===== config.mk =====
export PLATFORM = ihp-sg13g2
export DESIGN_NAME = tick_bcd_counter
export DESIGN_NICKNAME = d
export VERILOG_FILES = /design/src/rtl/tick_bcd_counter.sv
export SDC_FILE = /design/constraint.sdc
export NUM_CORES = 1
export LEC_CHECK = 0
export CAP_MARGIN = 40
export CORE_UTILIZATION = 28
export CTS_CLUSTER_DIAMETER = 60
export DETAILED_ROUTE_END_ITERATION = 10
export DONT_BUFFER_PORTS = 1
export GPL_TIMING_DRIVEN = 0
export HOLD_SLACK_MARGIN = 0.03
export PLACE_DENSITY = 0.41
export SLEW_MARGIN = 20
export SYNTH_ARGS = -nofsm -noshare
export SYNTH_HDL_FRONTEND = slang
export SYNTH_SLANG_ARGS = --single-unit
export TNS_END_PERCENT = 20

===== constraint.sdc =====
create_clock -name clock -period 1.9 [get_ports clock]
set_input_delay 0.38 -clock clock [delete_from_list [all_inputs] [get_ports clock]]
set_output_delay 0.38 -clock clock [all_outputs]
set_load 0.01 [all_outputs]

===== src/rtl/tick_bcd_counter.sv =====
// tick_bcd_counter
// Turns rising edges of an asynchronous divided-clock level into one-cycle
// ticks in the system clock domain, counts those ticks on a 4-digit BCD
// counter, and scans the four digits onto an active-low seven-segment bus.
module tick_bcd_counter #(
    parameter int SCAN_BITS = 17
) (
    input  logic        clock,
    input  logic        reset,
    input  logic        div_clock,
    input  logic        run,
    input  logic        clear,
    output logic        tick,
    output logic [15:0] count,
    output logic        rollover,
    output logic [3:0]  anode,
    output logic [6:0]  seg
);

    // Synchronizer (sync_p0, sync_p1) plus one edge-detect stage (sync_p2)
    logic                 sync_p0;
    logic                 sync_p1;
    logic                 sync_p2;

    logic [15:0]          count_q;
    logic                 rollover_q;
    logic [16:0]          inc_res;

    logic [SCAN_BITS-1:0] scan_q;
    logic [1:0]           sel;
    logic [3:0]           cur_digit;

    // BCD increment of all four digits; bit 16 flags the 9999 -> 0000 wrap.
    function automatic logic [16:0] bcd_inc(input logic [15:0] value);
        logic [15:0] res;
        logic        carry;
        res   = value;
        carry = 1'b1;
        for (int i = 0; i < 4; i++) begin
            if (carry) begin
                if (value[i*4 +: 4] >= 4'd9) begin
                    // A digit at 9 wraps and carries; >= keeps digits in 0..9
                    res[i*4 +: 4] = 4'd0;
                end else begin
                    res[i*4 +: 4] = value[i*4 +: 4] + 4'd1;
                    carry         = 1'b0;
                end
            end
        end
        return {carry, res};
    endfunction

    // Active-low {g,f,e,d,c,b,a} pattern for one BCD digit; blank otherwise.
    function automatic logic [6:0] seg_decode(input logic [3:0] digit);
        logic [6:0] pattern;
        case (digit)
            4'd0:    pattern = 7'b1000000;
            4'd1:    pattern = 7'b1111001;
            4'd2:    pattern = 7'b0100100;
            4'd3:    pattern = 7'b0110000;
            4'd4:    pattern = 7'b0011001;
            4'd5:    pattern = 7'b0010010;
            4'd6:    pattern = 7'b0000010;
            4'd7:    pattern = 7'b1111000;
            4'd8:    pattern = 7'b0000000;
            4'd9:    pattern = 7'b0010000;
            default: pattern = 7'b1111111;
        endcase
        return pattern;
    endfunction

    // Stage p0..p2: bring div_clock into the clock domain and keep history for edge detect
    always_ff @(posedge clock or posedge reset) begin
        if (reset) begin
            sync_p0 <= 1'b0;
            sync_p1 <= 1'b0;
            sync_p2 <= 1'b0;
        end else begin
            sync_p0 <= div_clock;
            sync_p1 <= sync_p0;
            sync_p2 <= sync_p1;
        end
    end

    // Rising edge of the synchronized level; falling edges are ignored
    assign tick = sync_p1 & ~sync_p2;

    assign inc_res = bcd_inc(count_q);

    // Count update: clear wins over a tick, ticks without run are dropped
    always_ff @(posedge clock or posedge reset) begin
        if (reset) begin
            count_q    <= 16'h0000;
            rollover_q <= 1'b0;
        end else if (clear) begin
            count_q    <= 16'h0000;
            rollover_q <= 1'b0;
        end else if (tick && run) begin
            count_q    <= inc_res[15:0];
            rollover_q <= inc_res[16];
        end else begin
            rollover_q <= 1'b0;
        end
    end

    assign count    = count_q;
    assign rollover = rollover_q;

    // Free-running scan counter; its top two bits pick the displayed digit
    always_ff @(posedge clock or posedge reset) begin
        if (reset) begin
            scan_q <= '0;
        end else begin
            scan_q <= scan_q + 1'b1;
        end
    end

    assign sel = scan_q[SCAN_BITS-1 -: 2];

    // Digit multiplexer feeding the shared segment decoder
    always_comb begin
        cur_digit = count_q[3:0];
        case (sel)
            2'd0: cur_digit = count_q[3:0];
            2'd1: cur_digit = count_q[7:4];
            2'd2: cur_digit = count_q[11:8];
            2'd3: cur_digit = count_q[15:12];
            default: cur_digit = count_q[3:0];
        endcase
    end

    assign anode = ~(4'b0001 << sel);
    assign seg   = seg_decode(cur_digit);

endmodule

==> impl_metrics.env, run 1 <==
export IMPL_status="complete, no violations"
export IMPL_layout_common_cells="dfrbpq_1, inv_1, nand2_1, nor2_1, o21ai_1"
export IMPL_die_area_um2=22600
export IMPL_clk_path_buf_depth=2
export IMPL_post_drt_wl_per_cell_um=30.1
export IMPL_fin_area_um2=4020
export IMPL_hold_viol=0
export IMPL_initial_core_util_pct=28.6
export IMPL_io_pins=34
export IMPL_hp_start="div_clock"
export IMPL_leakage_nw=573
export IMPL_grt_antenna_before_repair=0
export IMPL_detailroute_via_count=1638
export IMPL_netlist_area_leader_share_pct=48.6
export IMPL_yosysSeqAreaShare_pct=48.6
export IMPL_n_fill_cell=879
export IMPL_ant_nets=0
export IMPL_fin_crit_ps=1760
export IMPL_dieWidth_um=150
export IMPL_grt_pass1_vias=1694
export IMPL_rsz0062_at_grt="false"
export IMPL_drt_pass1_iter_count=4
export IMPL_drv_slew=0
export IMPL_fp_dieH_um=150
export IMPL_setup_violations=0
export IMPL_synth_cell_types=34
export IMPL_p_per_area_nw_per_um2=368
export IMPL_yosys_area_top_type="dfrbpq_1"
export IMPL_fin_util_pct=30.9
export IMPL_grt_pass1_wl_um=11100
export IMPL_ys_warn_count=1
export IMPL_cp_end_kind="output pin"
export IMPL_synthCells=217
export IMPL_total_power_mw=1.48
export IMPL_hp_class="in2reg"
export IMPL_tightest_slew_ps=339
export IMPL_cts_tree="built"
export IMPL_drive_gt1_share_pct=11.4
export IMPL_layout_area_overhead_vs_synth_pct=7.79
export IMPL_wl_um=7360
export IMPL_tns_ps=0
export IMPL_grt_usage_pct=4.59
export IMPL_htreeDepth=3
export IMPL_avgSynthCellArea_um2=17.2
export IMPL_syn_num_nets=222
export IMPL_skew_ps=6.90
export IMPL_place_gp_congestion=0.486
export IMPL_syn_area_um2=3730
export IMPL_core_um2=13000
export IMPL_drc=0
export IMPL_detail_route_iter0_violations=109
export IMPL_worstPathRequired_ps=1520
export IMPL_post_dp_hpwl_um=5460
export IMPL_layout_area_seq_um2=1810
export IMPL_max_vdd_ir_drop_mv=2.27
export IMPL_grt_start_max_net_pins=10
export IMPL_max_freq_mhz=568
export IMPL_final_common_cell="dfrbpq_1"
export IMPL_viasPerCell=6.69
export IMPL_nNetsFinal=249
export IMPL_postCtsHoldBufs=0
export IMPL_drv_fanout=0
export IMPL_crit_type="reg2out"
export IMPL_cp_start_kind="flip-flop"
export IMPL_cts_root_buf="buf_4"
export IMPL_num_rows=30
export IMPL_crit_start="scan_q[16]"
export IMPL_finalNonFillerCells=245
export IMPL_crit_fanout=8
export IMPL_clock_sinks=37
export IMPL_netlist_top_cells_area="dfrbpq_1, xnor2_1, mux4_1"
export IMPL_relSlewSlack_pct=86.5
export IMPL_diodes=0
export IMPL_arrival_ps=1380
export IMPL_post_dp_cell_area_um2=3820
export IMPL_path_clk_slew_ps=40
export IMPL_clk_latency_ps=230
export IMPL_n_tap_cell=0
export IMPL_io_buffers=0
export IMPL_cts_inserted_buffers=9
export IMPL_dpl_cell_count=230
export IMPL_maxCapViolCount=0
export IMPL_synth_seq_cells=37
export IMPL_multiInputGateArea_um2=1700
export IMPL_post_route_period_util_pct=92.6
export IMPL_rr_startpoint="sync_p1"
export IMPL_grt_ovfl_total=0
final timing paths:
| path | slack (ps) | cells past startpoint | to |
|---|---|---|---|
| min in group asynchronous | 400 | 1 | rollover |
| max | 140 | 8 | seg[6] |
| max reg2reg | 580 | 8 | count[10] |
| max in group asynchronous | 880 | 3 | count[7] |
| min reg2reg | 200 | 0 | sync_p1 |
| min | 180 | 0 | sync_p0 |
metal layers:
metal   global-route usage, %  vias to the layer above  routed length, µm
Metal2                   9.82                      782               3520
Metal3                   8.61                        6               3830
Metal5                      0                        -                  0
Metal1                      -                      850                  -
Metal4                      0                        0                 14
synth_stat cells:
cell,instances
or2_2,1
inv_1,15
buf_4,4
nand2b_1,10
xor2_1,3
nand2_1,17
nor2_2,1
a21oi_1,13
and4_1,3
a221oi_1,1
nor3_1,14
o21ai_1,15
nor3_2,2
a22oi_1,2
and2_1,2
or2_1,1
or4_1,1
mux4_1,4
or3_1,2
nor2b_2,1
buf_1,2
nor2b_1,3
a21o_1,2
nor2_1,15
xnor2_1,13
nor4_2,1
nor4_1,4
nand3_1,9
dfrbpq_1,37
nand4_1,11
mux2_1,2
buf_2,2
nand3b_1,3
buf_16,1
power breakdown:
group / internal [mW] / switching (mW)
combinational: 0.0181 / 0.0346
clock: 0.178 / 0.193
sequential: 1.05 / 0.00593
what timing repair did:
action,4_1_cts,5_1_grt
resized for setup,2,6
setup endpoints to repair,7,5
endpoints found under the hold margin,0,0
pin swaps,0,2
setup buffers,0,3
worst max-delay path: stages, from the launching register on:
cell	delay, ps
dfrbpq_2	210
buf_16	70
buf_8	80
mux4_1	230
buf_4	80
buf_2	110
o21ai_1	140
and2_1	140
o21ai_1	100
logic make-up (layout without fill, tap and decap cells):
family | after synthesis | count (layout) | share of synthesized area (%)
AO/OA/AOI/OAI | 33 | 33 | 8.47
flip-flops | 37 | 37 | 48.6
AND/OR/NAND/NOR | 101 | 101 | 25.8
XOR/XNOR | 16 | 16 | 6.23
multiplexers | 6 | 6 | 5.06
buffers and inverters | 24 | 52 | 5.84
through the flow:
step | hold slack [ps] | worst slack [ps]
2_1_floorplan | 184 | 613
3_3_place_gp | 186 | 327
3_5_place_dp | 188 | 98.2
4_1_cts | 161 | 11.1
5_1_grt | 142 | 29.0
6_report | 178 | 140
registers in the layout, indices dropped and copies added, names as in the netlist:
register,cells
scan_q,17
sync_p2,1
sync_p0,1
sync_p1,1
rollover,1
count,16
final cells by class:
| class | count | area share, % |
|---|---|---|
| clock buffer | 9 | 3.25 |
| sequential | 37 | 45.2 |
| timing repair buffer | 16 | 3.43 |
| inverter | 15 | 2.03 |
| multi-input combinational | 156 | 42.3 |
| clock inverter | 3 | 0.407 |
| buffer | 9 | 3.39 |
(Power assumes the default switching activity.)
==> inputs of run 2 (changes only) <==
==> constraint.sdc (replaced) <==
create_clock -name clock -period 2.1 [get_ports clock]
set_input_delay 0.42 -clock clock [delete_from_list [all_inputs] [get_ports clock]]
set_output_delay 0.42 -clock clock [all_outputs]
set_load 0.01 [all_outputs]
==> impl_metrics.env, run 2 (synthesis results as in run 1) <==
export IMPL_status="complete, no violations"
export IMPL_layout_common_cells="dfrbpq_1, inv_1, nand2_1, nor2_1, o21ai_1"
export IMPL_dieWidth_um=150
export IMPL_viasPerCell=6.73
export IMPL_cts_inserted_buffers=9
export IMPL_grt_start_max_net_pins=10
export IMPL_rsz0062_at_grt="false"
export IMPL_detailroute_via_count=1629
export IMPL_post_dp_hpwl_um=5460
export IMPL_post_drt_wl_per_cell_um=30.3
export IMPL_core_um2=13000
export IMPL_cts_tree="built"
export IMPL_holdWs_ps=199
export IMPL_crit_type="reg2out"
export IMPL_ant_nets=0
export IMPL_grt_pass1_vias=1694
export IMPL_grt_antenna_before_repair=0
export IMPL_drv_slew=0
export IMPL_fp_dieH_um=150
export IMPL_hold_viol=0
export IMPL_tns_ps=0
export IMPL_postCtsHoldBufs=0
export IMPL_postCtsSetupBuffers=0
export IMPL_layout_area_overhead_vs_synth_pct=6.52
export IMPL_max_freq_mhz=514
export IMPL_arrival_ps=1530
export IMPL_critical_path_cell_chain="buf_16 > buf_2 > mux4_1 > buf_4 > buf_1 > o21ai_1 > and2_1 > nand2_1"
export IMPL_clk_path_buf_depth=2
export IMPL_place_gp_congestion=0.486
export IMPL_grt_pass1_wl_um=11100
export IMPL_crit_family="buffers and inverters"
export IMPL_grt_ovfl_total=0
export IMPL_drt_pass1_iter_count=4
export IMPL_post_cts_resized=1
export IMPL_diodes=0
export IMPL_tightest_slew_ps=334
export IMPL_htreeDepth=3
export IMPL_hp_class="reg2reg"
export IMPL_max_vdd_ir_drop_mv=2.05
export IMPL_skew_ps=6.79
export IMPL_wl_um=7330
export IMPL_drv_fanout=0
export IMPL_largest_register_ff_count=17
export IMPL_cp_end_kind="output pin"
export IMPL_cts_root_buf="buf_4"
export IMPL_relSlewSlack_pct=86.7
export IMPL_max_stage_delay_ps=270
export IMPL_path_clk_slew_ps=40
export IMPL_setup_violations=0
export IMPL_drive_gt1_share_pct=9.50
export IMPL_cp_start_kind="flip-flop"
export IMPL_detail_route_iter0_violations=101
export IMPL_leakage_nw=576
export IMPL_post_route_period_util_pct=92.7
export IMPL_clk_latency_ps=230
export IMPL_nNetsFinal=246
export IMPL_drc=0
export IMPL_io_pins=34
export IMPL_initial_core_util_pct=28.6
export IMPL_clock_sinks=37
export IMPL_crit_slowest_cell="mux4_1"
export IMPL_num_rows=30
export IMPL_p_per_area_nw_per_um2=336
export IMPL_crit_fanout=8
export IMPL_critPathBufInv=4
export IMPL_grt_usage_pct=4.59
export IMPL_final_common_cell="dfrbpq_1"
export IMPL_io_buffers=0
export IMPL_maxCapViolCount=0
export IMPL_largest_register="scan_q"
export IMPL_n_tap_cell=0
export IMPL_fin_crit_ps=1950
export IMPL_worstPathRequired_ps=1680
export IMPL_die_area_um2=22600
## run 2: changes by cell type in the layout (fill, tap and decap cells not counted)
cell / delta
buf_8: -1
nand2_2: -1
dfrbpq_1: +1
nand2_1: +1
buf_2: -2
dfrbpq_2: -1
## run 2: worst paths after layout
| path | slack [ps] | start | cells past startpoint | to |
|---|---|---|---|---|
| max in group asynchronous | 1050 | reset | 3 | count[7] |
| min | 200 | sync_p0 | 0 | sync_p1 |
| max reg2reg | 780 | sync_p1 | 8 | count[10] |
| min reg2reg | 200 | sync_p0 | 0 | sync_p1 |
| max | 150 | scan_q[16] | 8 | seg[3] |
| min in group asynchronous | 440 | reset | 1 | rollover |
## run 2: stage by stage
step	utilization [%]	total power, mW	instances	setup slack [ps]	area (µm²)
after global placement	28.6	1.01	217	487	3730
after detailed placement	29.4	1.01	230	258	3820
after CTS	30.5	1.35	242	118	3970
after global routing	30.5	1.38	242	11.1	3970
after floorplan	-	0.996	217	773	3730
final	30.5	1.34	242	153	3970
## run 2: power breakdown
part | internal, mW | switching [mW]
clock network | 0.161 | 0.175
logic | 0.0153 | 0.0309
registers | 0.947 | 0.00535
## run 2: layer usage
metal   global-route usage, %  vias to the layer above  wire (µm)
Metal1                      -                      844          -
Metal2                   9.82                      766       3460
Metal3                   8.61                       15       3810
Metal4                      0                        4         38
Metal5                      0                        -         19
## run 2: worst register-to-register path: stages, from the launching register on
cell	delay, ps
dfrbpq_1	190
nand3b_1	100
buf_4	100
buf_1	130
or3_1	170
buf_4	90
buf_1	170
nor3_1	160
o21ai_1	90
## run 2: area by class of cell
class / instances / area [µm²]
plain buffers: 9 / 136
inverters: 15 / 81.6
repair buffers: 13 / 96.2
clock buffers: 9 / 131
clock inverters: 3 / 16.3
flip-flops and latches: 37 / 1810
fillers: 876 / 9040
multi-input cells: 156 / 1700
